## src/rtl/alu_uart_pkg.sv

```systemverilog
// Shared types and ALU opcode encodings for the UART-driven ALU sequencer.
package alu_uart_pkg;

    typedef enum logic [2:0] {
        IDLE    = 3'd0,
        WAIT_B  = 3'd1,
        WAIT_OP = 3'd2,
        EXEC    = 3'd3,
        SEND    = 3'd4,
        WAIT_TX = 3'd5
    } state_t;

    localparam logic [5:0] OP_ADD = 6'b100000;
    localparam logic [5:0] OP_SUB = 6'b100010;
    localparam logic [5:0] OP_AND = 6'b100100;
    localparam logic [5:0] OP_OR  = 6'b100101;
    localparam logic [5:0] OP_XOR = 6'b100110;
    localparam logic [5:0] OP_SRA = 6'b000011;
    localparam logic [5:0] OP_SRL = 6'b000010;
    localparam logic [5:0] OP_NOR = 6'b100111;

    function automatic logic is_collecting(input state_t s);
        return (s == WAIT_B) || (s == WAIT_OP);
    endfunction

endpackage

```

## src/rtl/byte_timer.sv

```systemverilog
// Saturating inter-byte idle counter; expired flags the last allowed idle cycle.
module byte_timer #(
    parameter int TIMEOUT_CYCLES = 100_000_000
) (
    input  logic i_clock,
    input  logic i_reset,
    input  logic clear,
    input  logic enable,
    output logic expired
);

    localparam int CNT_W = (TIMEOUT_CYCLES > 0) ? $clog2(TIMEOUT_CYCLES + 1) : 1;
    localparam logic [CNT_W-1:0] CNT_LAST = (TIMEOUT_CYCLES > 0) ? CNT_W'(TIMEOUT_CYCLES - 1) : '0;
    localparam logic [CNT_W-1:0] CNT_MAX  = (TIMEOUT_CYCLES > 0) ? CNT_W'(TIMEOUT_CYCLES) : '0;

    logic [CNT_W-1:0] count_r;

    // Idle counter: clear wins, then count while enabled, holding at the ceiling.
    always_ff @(posedge i_clock) begin
        if (i_reset) begin
            count_r <= '0;
        end else if (clear) begin
            count_r <= '0;
        end else if (enable && (count_r != CNT_MAX)) begin
            count_r <= count_r + CNT_W'(1);
        end else begin
            count_r <= count_r;
        end
    end

    assign expired = (TIMEOUT_CYCLES > 0) && enable && (count_r == CNT_LAST);

endmodule

```

## src/rtl/alu_uart_sequencer.sv

```systemverilog
// Collects A, B and opcode bytes from the UART receiver, runs the ALU and
// hands its result to the UART transmitter with a start/done handshake.
module alu_uart_sequencer #(
    parameter int N_BITS         = 8,
    parameter int OP_BITS        = 6,
    parameter int TIMEOUT_CYCLES = 100_000_000
) (
    input  logic               i_clock,
    input  logic               i_reset,
    input  logic [N_BITS-1:0]  i_rx_data,
    input  logic               i_rx_done,
    input  logic [N_BITS-1:0]  i_alu_result,
    input  logic               i_tx_done,
    output logic [N_BITS-1:0]  o_data_a,
    output logic [N_BITS-1:0]  o_data_b,
    output logic [OP_BITS-1:0] o_opcode,
    output logic [N_BITS-1:0]  o_tx_data,
    output logic               o_tx_start,
    output logic               o_busy,
    output logic               o_timeout
);
    import alu_uart_pkg::*;

    state_t              state_r;
    state_t              state_next_s;
    logic [N_BITS-1:0]   data_a_r;
    logic [N_BITS-1:0]   data_b_r;
    logic [OP_BITS-1:0]  opcode_r;
    logic [N_BITS-1:0]   tx_data_r;
    logic                timeout_r;

    logic load_a_s;
    logic load_b_s;
    logic load_op_s;
    logic load_tx_s;
    logic timeout_s;
    logic timer_clear_s;
    logic timer_en_s;
    logic expired_s;

    byte_timer #(
        .TIMEOUT_CYCLES(TIMEOUT_CYCLES)
    ) u_byte_timer (
        .i_clock (i_clock),
        .i_reset (i_reset),
        .clear   (timer_clear_s),
        .enable  (timer_en_s),
        .expired (expired_s)
    );

    // State register.
    always_ff @(posedge i_clock) begin
        if (i_reset) begin
            state_r <= IDLE;
        end else begin
            state_r <= state_next_s;
        end
    end

    // Next-state and load strobes; a byte arriving on the expiry cycle beats the timeout.
    always_comb begin
        state_next_s  = state_r;
        load_a_s      = 1'b0;
        load_b_s      = 1'b0;
        load_op_s     = 1'b0;
        load_tx_s     = 1'b0;
        timeout_s     = 1'b0;
        timer_clear_s = 1'b0;
        timer_en_s    = is_collecting(state_r) && !i_rx_done;
        case (state_r)
            IDLE: begin
                if (i_rx_done) begin
                    load_a_s      = 1'b1;
                    timer_clear_s = 1'b1;
                    state_next_s  = WAIT_B;
                end else begin
                    state_next_s = IDLE;
                end
            end
            WAIT_B: begin
                if (i_rx_done) begin
                    load_b_s      = 1'b1;
                    timer_clear_s = 1'b1;
                    state_next_s  = WAIT_OP;
                end else if (expired_s) begin
                    timeout_s    = 1'b1;
                    state_next_s = IDLE;
                end else begin
                    state_next_s = WAIT_B;
                end
            end
            WAIT_OP: begin
                if (i_rx_done) begin
                    load_op_s    = 1'b1;
                    state_next_s = EXEC;
                end else if (expired_s) begin
                    timeout_s    = 1'b1;
                    state_next_s = IDLE;
                end else begin
                    state_next_s = WAIT_OP;
                end
            end
            EXEC: begin
                load_tx_s    = 1'b1;
                state_next_s = SEND;
            end
            SEND: begin
                state_next_s = WAIT_TX;
            end
            WAIT_TX: begin
                if (i_tx_done) begin
                    state_next_s = IDLE;
                end else begin
                    state_next_s = WAIT_TX;
                end
            end
            default: begin
                state_next_s = IDLE;
            end
        endcase
    end

    // Operand, opcode, result and timeout-pulse registers.
    always_ff @(posedge i_clock) begin
        if (i_reset) begin
            data_a_r  <= '0;
            data_b_r  <= '0;
            opcode_r  <= '0;
            tx_data_r <= '0;
            timeout_r <= 1'b0;
        end else begin
            if (load_a_s) begin
                data_a_r <= i_rx_data;
            end
            if (load_b_s) begin
                data_b_r <= i_rx_data;
            end
            if (load_op_s) begin
                opcode_r <= i_rx_data[OP_BITS-1:0];
            end
            if (load_tx_s) begin
                tx_data_r <= i_alu_result;
            end
            timeout_r <= timeout_s;
        end
    end

    assign o_data_a   = data_a_r;
    assign o_data_b   = data_b_r;
    assign o_opcode   = opcode_r;
    assign o_tx_data  = tx_data_r;
    assign o_timeout  = timeout_r;
    assign o_tx_start = (state_r == SEND);
    assign o_busy     = (state_r != IDLE);

endmodule

```

## config.mk

```make
export PLATFORM = ihp-sg13g2
export DESIGN_NAME = alu_uart_sequencer
export DESIGN_NICKNAME = d
export VERILOG_FILES = /design/src/rtl/alu_uart_pkg.sv /design/src/rtl/byte_timer.sv /design/src/rtl/alu_uart_sequencer.sv
export SDC_FILE = /design/constraint.sdc
export NUM_CORES = 1
export LEC_CHECK = 0
export BUFFER_PORTS_ARGS = -buffer_cell sg13g2_buf_2
export CAP_MARGIN = 10
export CORE_MARGIN = 20
export CORE_UTILIZATION = 23
export DETAILED_ROUTE_END_ITERATION = 6
export GPL_TIMING_DRIVEN = 0
export PLACE_DENSITY = 0.47
export SETUP_SLACK_MARGIN = 0.2
export SLEW_MARGIN = 20
export SYNTH_ARGS = -nofsm -noshare
export SYNTH_HDL_FRONTEND = slang
export SYNTH_SLANG_ARGS = --single-unit
```

## constraint.sdc

```tcl
create_clock -name i_clock -period 3.6 [get_ports i_clock]
set_input_delay 0.72 -clock i_clock [delete_from_list [all_inputs] [get_ports i_clock]]
set_output_delay 0.72 -clock i_clock [all_outputs]
set_load 0.005 [all_outputs]
```

## Yosys cells after proc, flatten, opt, wreduce, memory -nomap -nowiden

Cells that the tools add are included.

| storage, ports and cells | value |
|---|---|
| register bits after elaboration | 61 |
| logic and storage cells | 41 |
| bits of input ports | 20 |
| output and inout port bits | 33 |

| cells by class | value |
|---|---|
| eq/ne operators | 7 |
| add/sub/neg operators | 1 |
| multiplexer cells | 14 |
| reduce and logical (&&, ||, !) cells | 11 |
| bitwise gates (word level) | 1 |

Operators with widths:

| kind | number |
|---|---|
| $add 27x1->27 const B | 1 |
| $eq 27x27->1 const B | 1 |
| $ne 27x27->1 const B | 1 |
| $pmux 3 s6 | 1 |
| $mux 1 | 9 |
| $eq 3x2->1 const B | 2 |
| $eq 3x3->1 const B | 2 |
| $mux 2 | 3 |
| $reduce_or 2->1 | 3 |
| $eq 3x1->1 const B | 1 |
| $logic_and 1x1->1 | 3 |
| $logic_not 3->1 | 1 |
| $mux 3 | 1 |
| $reduce_bool 3->1 | 1 |
| $reduce_or 3->1 | 1 |
| $logic_not 1->1 | 1 |
| $logic_or 1x1->1 | 1 |
| $not 1->1 | 1 |

## Longest topological paths before layout

Gate-level depths: netlist of the first run.

| logic depth | value |
|---|---|
| depth in word-level cells | 7 |
| depth in mapped cells | 7 |
| depth with buffers taken out | 5 |

## Cells and area by module

Synthesis of the first run repeated with hierarchy kept, for this count alone.

| unflattened totals | value |
|---|---|
| cell total of the unflattened synthesis | 328 |
| area, all modules | 5755.2 µm² |

Modules (own cells, without submodules):

| module | instances | cells an instance | seq. area each (µm²) | area each (µm²) |
|---|---|---|---|---|
| alu_uart_sequencer | 1 | 158 | 1665.6 | 2953.8 |
| byte_timer | 1 | 170 | 1322.7 | 2801.4 |

## Least setup slack after synthesis of the first run

OpenSTA, ideal clock, no wires.

| path | value |
|---|---|
| kind | input to register |
| start | input port i_rx_done |
| end | register u_byte_timer.count_r[18] |
| arrival | 1.579 ns |
| stages on the path | 6 |
| setup slack | 1.895 ns |
| path buffers | 1 |
| setup time | 0.125 ns |
| data required time | 3.475 ns |
| path through | buf_2 > or2_1 > nor3_2 > nand4_1 > or3_1 > a21oi_1 |

| between the ends | value |
|---|---|
| cells in the longest elaborated chain, start to end | 3 |
| elaborated cells on any way between the ends | 6 |
| classes of those cells | 2 x mux; 4 x reduce/logical |

Ends and longest elaborated chain:

| what | line | RTL |
|---|---|---|
| from (decl) | alu_uart_sequencer.sv:11 | `input logic i_rx_done,` |
| $mux 1 / $logic_not 1->1 (equally long branches) | alu_uart_sequencer.sv:72, alu_uart_sequencer.sv:81, alu_uart_sequencer.sv:69 |  |
| $mux 1 / $logic_and 1x1->1 (equally long branches) | n/a |  |
| $reduce_or 2->1 (no line) / $logic_and 1x1->1 (equally long branches) | n/a |  |
| to (signal assigned) | byte_timer.sv:25 | `count_r <= count_r + CNT_W'(1);` |
| to (signal assigned) | byte_timer.sv:27 | `count_r <= count_r;` |
| to (decl) | byte_timer.sv:16 | `logic [CNT_W-1:0] count_r;` |

Parallel ways exist; a longest one is shown, timed or not.
A chain may end at the register's enable or synchronous reset.

## Worst setup path after layout of the first run

| path | value |
|---|---|
| start | input port i_rx_done |
| end | register state_r[0] |

| between the ends | value |
|---|---|
| cells in the longest elaborated chain, start to end | 6 |
| elaborated cells on any way between the ends | 8 |
| classes of those cells | 5 x mux; 3 x reduce/logical |

Ends and longest elaborated chain:

| what | line | RTL |
|---|---|---|
| $logic_not 1->1 | alu_uart_sequencer.sv:69 | `timer_en_s = is_collecting(state_r) && !i_rx_done;` |
| $logic_and 1x1->1 | alu_uart_sequencer.sv:69 |  |
| $logic_and 1x1->1 | byte_timer.sv:31 | `assign expired = (TIMEOUT_CYCLES > 0) && enable && (count_r == CNT_LAST);` |
| $mux 1 | alu_uart_sequencer.sv:85 | `end else if (expired_s) begin` |
| $mux 2 | alu_uart_sequencer.sv:81 | `if (i_rx_done) begin` |
| $pmux 3 s6 * | alu_uart_sequencer.sv:70 | `case (state_r)` |
| to (signal assigned) | alu_uart_sequencer.sv:56 | `state_r <= state_next_s;` |
| to (decl) | alu_uart_sequencer.sv:24 | `state_t state_r;` |

Every way passes the cells marked *; elsewhere a longest branch is shown, timed or not.

==> impl_metrics.csv, run 1 <==
group,metric,value,unit
finish,drive_above_1_share,15.42,%
clock_network,htreeDepth,4,
die,die_area,37540,um2
job,max_cap_viol_count,0,
clock_network,post_cts_resized,0,
clock_network,cts.clk_slew.worst_paths,0.03,ns
worst_setup_path,crit_chain,"buf_2 -> buf_1 -> or2_1 -> nor3_2 -> buf_1 -> nand3b_1 -> o21ai_1 -> a21oi_1",
worst_hold_path,min_from,"o_tx_data[6]",
die,initial_core_util,24.01,%
grt,grt_pass1_wl,18010,um
power,power.density,270.3,nW/um2
finish,fillers,1520,
worst_setup_path,path_max_fanout,8,
sta,finalCritPeriodShare,51.43,%
place,hpwl,8934,um
place,port-buffer-count,50,
clock_network,insertion_delay,0.29,ns
sta,fmax,0.5401,GHz
worst_setup_path,cp_slowest_cell,"nand3b_1",
sta,final.setup_skew,0.003278,ns
sta,slew_headroom,85.26,%
worst_setup_path,ff2ff_path_depth,8,
worst_setup_path,crit_required,3.76,ns
grt,antenna_found_initial,0,
sta,setup_tns,0,ns
worst_hold_path,hp-class,"reg -> reg",
worst_setup_path,critPathTopFamily,"simple AND/OR/NAND/NOR gates",
grt,grt_pass1_vias,2734,
worst_setup_path,worst_path_most_repeated_cell,"buf_1",
worst_setup_path,startpoint_type,"input port",
run_status,violations,"max-fanout violations",
grt,grt_max_degree,17,
synth,synth-main-ff-cell,"dfrbpq_1",
grt,overflow,0,
finish,nets,486,
synth,ys_ff_latch,61,
run_status,outcome,"finished, violations left",
place,place_area,6421,um2
worst_setup_path,cp-end-kind,"register",
clock_network,cts_tree,"built",
worst_setup_path,worstSetupPathType,"in -> reg",
synth,syn_avg_cell_area,16.78,um2
power,power_leakage,0.9989,uW
route,wl_per_cell,24.80,um
finish,postLayoutCoreUtil,31.74,%
synth,synth_warnings,1,
power,peakVddDrop,6.275,mV
synth,netlist_instances,324,
synth,ys_seq_area_share,54.95,%
sta,drv_slew,0,
clock_network,ctsHoldBuffers,0,
die,io_pins,53,
sta,final-hold-violation-count,0,
route,antenna_left,0,
sta,hold_ws,0.2974,ns
worst_setup_path,r2r_setup_slack,1.92,ns
grt,track_usage,4.364,%
die,n_tap_cell,0,
worst_setup_path,crit_cells,8,
worst_setup_path,r2r_start,"state_r[0]",
route,via_per_inst,5.420,
synth,netlist_area,5438,um2
die,dieHeight,193.8,um
clock_network,postCtsSetupBuffers,0,
finish,syn2layout_area_growth,32.17,%
die,rows,39,
clock_network,cts_buffer_depth,2,
worst_setup_path,arrival,2.01,ns
worst_setup_path,r2r_end,"state_r[0]",
synth,synth_cell_types,28,
route,first_pass_iters,4,
worst_setup_path,crit_buf_inv,3,
sta,worst_slew_pin_slew,0.3696,ns
sta,setup_viol,0,
route,wl,11580,um
finish,final_area,7187,um2
clock_network,cts-root-buf,"buf_8",
die,core,22640,um2
worst_setup_path,cp_slowest_stage_delay,0.27,ns
place,place.gp.congestion,0.5257,
finish,final_common_cell,"nand2_1",
route,routed-via-count,2531,
sta,fin_crit,1.851,ns
finish,mostFrequentLayoutCells,"nand2_1, dfrbpq_1, tiehi",
sta,rsz0062_at_grt,"false",
finish,diodes,0,
worst_hold_path,hold_path_depth,2,
sta,drv_fanout,1,
route,drc,0,
die,chipWidth,193.8,um
worst_hold_path,hold_end,"o_tx_data[6]",
clock_network,numCtsBuffers,17,
clock_network,cts.sinks,61,
route,first_iter_violations,75,
==> cells in the mapped netlist (4+ instances only) <==
cell type   n  share of area, %
dfrbpq_1   61                55
a21oi_1    38               6.3
xnor2_1    11               2.9
nand3_1     9               1.5
and3_1      4              0.93
buf_1      12               1.6
nand2_1    69               9.2
inv_1       6              0.60
nand4_1    13               2.6
and4_1      5               1.3
and2_1     12               2.0
nor3_1      4              0.67
nor2_1     32               4.3
xor2_1     11               2.9
o21ai_1    11               1.8
nor4_1      7               1.4
==> flip-flops by register name, indices dropped and copies added, names as in the netlist <==
name / count
u_byte_timer.count_r: 27
o_data_a: 8
o_data_b: 8
o_tx_data: 8
o_opcode: 6
state_r: 3
o_timeout: 1
==> worst max-delay path by stage <==
| stage | slack, ns | from | to |
|---|---|---|---|
| final | 1.75 | i_rx_done | state_r[0] |
| after global routing | 1.71 | i_rx_done | u_byte_timer.count_r[18] |
| after CTS | 1.79 | i_rx_done | u_byte_timer.count_r[18] |
| after detailed placement | 1.48 | i_rx_done | state_r[0] |
| after global placement | 1.59 | i_rx_done | state_r[0] |
| after floorplan | 1.90 | i_rx_done | u_byte_timer.count_r[18] |
==> per-layer routing <==
layer | wire length [um] | track usage [%]
Metal2 | 6151 | 10.66
Metal3 | 5227 | 7.164
Metal4 | 201 | 0
Metal5 | 0 | 0
==> worst min-delay path, delay by kind of cell, from the launching register on <==
| kind | cells | cell delay, ns |
|---|---|---|
| AO/OA/AOI/OAI | 1 | 0.05 |
| flip-flops | 1 | 0.17 |
| AND/OR/NAND/NOR | 1 | 0.03 |
==> kinds of logic after synthesis <==
| group | Yosys count | synth area share [%] |
|---|---|---|
| AOI/OAI and AO/OA | 51 | 8.642 |
| xor gates and xnor gates | 22 | 5.873 |
| buffers and inverters | 21 | 3.237 |
| DFF | 61 | 54.95 |
| muxes | 3 | 1.001 |
| other | 1 | 0.1335 |
| and+or+nand+nor | 165 | 26.16 |
==> report_power, final <==
group / switching [uW] / total (uW) / internal [uW]
Sequential: 5.18 / 942 / 936
Combinational: 49.8 / 78.8 / 29.0
Clock: 255 / 922 / 666
Total: 310 / 1940 / 1630
==> cell type report <==
type,instances,area (um2),share of cell area (%)
sequential,61,2988,41.58
multi-input combinational,241,2266,31.53
clock inverter,3,16.33,0.2272
inverter,6,32.66,0.4544
timing repair buffer,63,547.9,7.624
clock buffer,17,749.3,10.43
tie,61,442.7,6.160
buffer,15,143.3,1.994
==> stage by stage <==
| stage | power [uW] | std cells | setup WS [ns] |
|---|---|---|---|
| after floorplan | 991.2 | 384 | 1.895 |
| after global placement | 1024 | 434 | 1.593 |
| after detailed placement | 1029 | 447 | 1.477 |
| after CTS | 1960 | 467 | 1.785 |
| after global routing | 2001 | 467 | 1.712 |
| final | 1943 | 467 | 1.749 |
Note: power is estimated with default switching activity, not from simulation.
==> run 2, diff against run 1 <==
PLACE_DENSITY = 0.49   (was 0.47)
clock period = 1.7 ns   (was 3.6 ns; I/O delays follow)
==> run 2 against run 1 <==
  * The run still ends with max-fanout violations unresolved
  * Total power increased by 110%
  * Highest routed layer unchanged
  * Die area unchanged
  * Sequential power increased by 110%
  * Final area increased by 1.2%
  * Sequential cell count unchanged
  * Critical endpoint is now u_byte_timer.count_r[12]
==> impl_metrics.csv, run 2 (synthesized netlist as in run 1, its figures left out) <==
group,metric,value,unit
run_status,outcome,"finished, violations left",
run_status,violations,"max-fanout violations",
worst_setup_path,crit_required,1.87,ns
worst_setup_path,crit_chain,"buf_8 -> buf_2 -> xor2_1 -> nand4_1 -> buf_2 -> nor2_1 -> nand4_1 -> mux2_1",
place,place.gp.congestion,0.5328,
grt,grt_pass1_vias,2625,
sta,hold_ws,0.2091,ns
worst_hold_path,hp-class,"in -> reg",
finish,largest_reg_flops,27,
power,peakVddDrop,19.01,mV
sta,setup_tns,0,ns
sta,finalCritPeriodShare,80.53,%
power,p_int,3456,uW
power,power.density,563.5,nW/um2
clock_network,cts_tree,"built",
sta,worst_slew_pin_slew,0.4120,ns
clock_network,cts.clk_slew.worst_paths,0.03,ns
clock_network,cts.sinks,61,
worst_setup_path,cp_slowest_cell,"dfrbpq_1",
sta,final-hold-violation-count,0,
clock_network,cts-root-buf,"buf_8",
job,max_cap_viol_count,0,
place,dp_slack,-0.0004435,ns
place,dp.cells,447,
power,switchingPower,640.7,uW
power,report.power.total,4098,uW
grt,grt_max_degree,17,
sta,drv_fanout,1,
die,n_tap_cell,0,
die,core,22640,um2
route,wl_per_cell,24.00,um
die,chipWidth,193.8,um
finish,diodes,0,
die,initial_core_util,24.01,%
worst_setup_path,cp_slowest_stage_delay,0.18,ns
worst_hold_path,min_from,"i_reset",
worst_setup_path,path_max_fanout,8,
grt,grt_pass1_wl,17550,um
clock_network,cts_buffer_depth,2,
finish,drive_above_1_share,17.16,%
route,wl,11330,um
route,first_pass_iters,4,
worst_setup_path,critPathLaunch,"state_r[0]",
route,routed-via-count,2517,
finish,regMostFlops,"u_byte_timer.count_r",
finish,mostFrequentLayoutCells,"nand2_1, dfrbpq_1, tiehi",
die,die_area,37540,um2
sta,slew_headroom,83.57,%
place,port-buffer-count,50,
worst_setup_path,crit_buf_inv,3,
clock_network,insertion_delay,0.30,ns
finish,nets,491,
worst_setup_path,worstSetupPathType,"reg -> reg",
grt,overflow,0,
power,p_seq_share,48.7,%
worst_setup_path,r2r_start,"state_r[0]",
worst_setup_path,arrival,1.54,ns
die,dieHeight,193.8,um
place,hpwl,8930,um
route,antenna_left,0,
clock_network,numCtsBuffers,17,
sta,setup_viol,0,
sta,layout_setup_ws,0.3310,ns
route,drc,0,
finish,final_common_cell,"nand2_1",
power,power_leakage,0.9969,uW
die,rows,39,
sta,drv_slew,0,
clock_network,ctsHoldBuffers,0,
sta,fmax,0.7304,GHz
die,io_pins,53,
worst_setup_path,startpoint_type,"register",
power,p_clk_share,47.3,%
grt,track_usage,4.293,%
worst_setup_path,cp-end-kind,"register",
sta,rsz0062_at_grt,"true",
sta,final.setup_skew,0.01625,ns
power,p_sw_share,15.64,%
worst_setup_path,critPathTopFamily,"simple AND/OR/NAND/NOR gates",
finish,fin_cells,472,
grt,antenna_found_initial,0,
finish,syn2layout_area_growth,33.73,%
sta,fin_crit,1.369,ns
power,combPwrFrac,4.1,%
route,via_per_inst,5.333,
clock_network,htreeDepth,4,
route,first_iter_violations,66,
[run 2: cell count changes in the layout (fill, tap and decap cells not counted), sizes merged]
cell  change
buf       +5
[run 2: routing by layer]
metal | wire length [um] | track usage [%] | vias up
Metal4 | 210 | 0.1077 | 0
Metal2 | 5960 | 10.19 | 1102
Metal3 | 5156 | 7.192 | 31
Metal1 | - | - | 1384
Metal5 | 0 | 0 | -
[run 2: stage by stage]
stage                     utilization, %  area, um2
final                              32.12       7272
after global routing               32.12       7272
after CTS                          31.87       7216
after detailed placement           28.36       6421
after global placement             27.94       6327
after floorplan                        -       5873
[run 2: final timing paths]
kind | slack (ns) | to | cells past startpoint
hold / removal | 0.21 | state_r[1] | 2
setup reg to reg | 0.33 | u_byte_timer.count_r[12] | 8
hold reg to reg | 0.30 | o_data_b[0] | 2
setup / recovery | 0.33 | u_byte_timer.count_r[12] | 8
[run 2: timing repair]
action                                  4_1_cts  5_1_grt
setup buffers                                 2        3
endpoints found under the setup margin        5       25
pin swaps                                     1        2
cloned                                        0        0
resized for setup                             2        7
[run 2: cell type report]
cell class | instances | area, um2
plain buffers | 15 | 145.2
clock buffers | 17 | 749.3
clock inverters | 3 | 16.33
fillers | 1505 | 15370
inverters | 6 | 32.66
multi-input cells | 241 | 2284
flip-flops and latches | 61 | 2988
tie cells | 61 | 442.7
repair buffers | 68 | 613.3
[run 2: power by group through the flow]
stage / registers, uW / logic, uW / clock network (uW)
2_1_floorplan: 2010 / 90.4 / 0
3_3_place_gp: 2010 / 157 / 0
3_5_place_dp: 2010 / 166 / 0
4_1_cts: 1990 / 167 / 1980
5_1_grt: 1990 / 188 / 2050
6_report: 1990 / 166 / 1940
==> run 3, diff against run 2 <==
PLACE_DENSITY = 0.47   (was 0.49)
clock period = 1.4 ns   (was 1.7 ns; I/O delays follow)
==> run 3 against run 2 <==
  * The flow still finishes with violations (max-fanout violations)
  * Setup slack lost 0.21 ns
  * Clock skew shrank 0.0088 ns
  * Register-to-register slack lost 0.21 ns
  * Count of clock-buffer cells in the layout is the same
  * Die area is the same
  * First-iteration DRC count grew 39%
  * Critical path type unchanged
  * Largest cell class unchanged
==> impl_metrics.csv, run 3 (synthesized netlist as in run 1, its figures left out) <==
group,metric,value,unit
clock_network,numCtsBuffers,17,
sta,final.setup_skew,0.007421,ns
worst_hold_path,min_from,"i_reset",
route,highest_layer,"Metal4",
route,routed-via-count,2686,
finish,mostFrequentLayoutCells,"nand2_1, buf_2, tiehi",
worst_setup_path,worstSetupPathType,"reg -> reg",
finish,largest_reg_flops,27,
route,wl_metal2,6466,um
route,antenna_left,0,
finish,regMostFlops,"u_byte_timer.count_r",
die,rows,39,
power,power.density,653.4,nW/um2
power,p_seq_share,48.1,%
sta,drv_slew,0,
clock_network,cts.sinks,61,
route,first_pass_iters,4,
sta,fmax,0.7818,GHz
run_status,outcome,"finished, violations left",
grt,overflow,0,
power,combPwrFrac,5.0,%
worst_setup_path,ff2ff_path_depth,10,
clock_network,cts.clk_slew.worst_paths,0.03,ns
power,switchingPower,808.2,uW
place,dp_slack,-0.2790,ns
sta,finalCritPeriodShare,91.37,%
route,first_iter_violations,92,
route,metal4_length,288,um
sta,rsz0062_at_grt,"true",
clock_network,cts_buffer_depth,2,
finish,syn2layout_area_growth,41.81,%
worst_setup_path,crit_path_end,"state_r[0]",
grt,grt_pass1_vias,2843,
worst_setup_path,crit_required,1.57,ns
die,io_pins,53,
place,hpwl,8909,um
route,via_per_inst,5.361,
power,peakVddDrop,15.57,mV
worst_setup_path,r2r_end,"state_r[0]",
grt,grt_max_degree,17,
die,die_area,37540,um2
finish,drive_above_1_share,22.95,%
place,place_area,6457,um2
finish,diodes,0,
die,chipWidth,193.8,um
route,drc,0,
power,p_sw_share,16.04,%
finish,postLayoutCoreUtil,34.05,%
clock_network,insertion_delay,0.29,ns
worst_setup_path,cp-end-kind,"register",
sta,final-hold-violation-count,0,
route,route.metal3.wl,5133,um
grt,antenna_found_initial,0,
clock_network,cts-root-buf,"buf_8",
clock_network,htreeDepth,4,
route,wl_per_cell,23.73,um
job,max_cap_viol_count,0,
worst_setup_path,path_max_fanout,8,
die,dieHeight,193.8,um
finish,nets,520,
grt,track_usage,4.485,%
worst_hold_path,hp-class,"in -> reg",
worst_setup_path,r2r_start,"state_r[0]",
finish,final_area,7711,um2
finish,final_common_cell,"nand2_1",
sta,setup_viol,0,
grt,grt_pass1_wl,18510,um
worst_setup_path,startpoint_type,"register",
sta,worst_slew_pin_slew,0.2077,ns
sta,fin_crit,1.279,ns
power,report.power.total,5039,uW
sta,slew_headroom,91.72,%
worst_setup_path,critPathLaunch,"state_r[0]",
run_status,violations,"max-fanout violations",
die,core,22640,um2
route,wl,11890,um
clock_network,cts_tree,"built",
worst_setup_path,r2r_setup_slack,0.12,ns
worst_setup_path,arrival,1.45,ns
power,power_leakage,0.9682,uW
place,place.gp.congestion,0.5227,
power,p_clk_share,47.0,%
place,port-buffer-count,50,
sta,setup_tns,0,ns
die,initial_core_util,24.01,%
sta,drv_fanout,1,
die,n_tap_cell,0,
power,p_int,4230,uW
sta,layout_setup_ws,0.1208,ns
## run 3: changes by cell type in the layout (fill, tap and decap cells not counted), sizes merged
cell,change
buf,+29
## run 3: worst min path at each step
| stage | end | slack, ns | cells after the start |
|---|---|---|---|
| detailed placement | o_tx_data[0] | 0.29 | 2 |
| floorplan | o_tx_data[0] | 0.29 | 2 |
| global route | state_r[1] | 0.11 | 2 |
| global placement | o_data_a[0] | 0.29 | 2 |
| CTS | state_r[1] | 0.13 | 2 |
| finish | state_r[1] | 0.13 | 2 |
## run 3: worst max-delay path: stages (launching register included)
cell,delay (ns)
dfrbpq_1,0.18
buf_8,0.08
buf_16,0.07
xnor2_1,0.11
nor3_2,0.12
buf_1,0.11
buf_8,0.09
nand3b_1,0.08
buf_4,0.10
o21ai_1,0.12
a21oi_1,0.09
## run 3: power by group through the flow
stage | clock network, uW | registers (uW) | logic, uW
after CTS | 2420 | 2420 | 238
after global placement | 0 | 2440 | 197
final | 2370 | 2420 | 250
after detailed placement | 0 | 2440 | 207
after global routing | 2500 | 2420 | 281
after floorplan | 0 | 2440 | 114
## run 3: layout make-up
cell class                 count  area [um2]
buffer                        15       192.3
tie                           61       442.7
clock buffer                  17       749.3
sequential                    61        2990
inverter                       6       38.10
timing repair buffer          97       907.2
fill                        1515       14930
clock inverter                 3       16.33
multi-input combinational    241        2375
## run 3: per-stage QoR
stage | hold slack (ns) | std cells
finish | 0.1265 | 501
global route | 0.1055 | 501
CTS | 0.1318 | 492
detailed placement | 0.2932 | 447
global placement | 0.2868 | 434
floorplan | 0.2852 | 384
## run 3: repair_timing
action,CTS,global route
hold buffers,0,0
setup buffers,25,9
setup endpoints to repair,44,52
pin swaps,16,19
gates resized for setup,22,24
## run 3: per-layer routing
layer,vias to the layer above,track usage (%)
Metal5,-,0
Metal4,0,0.07178
Metal3,50,7.379
Metal2,1194,10.86
Metal1,1442,-
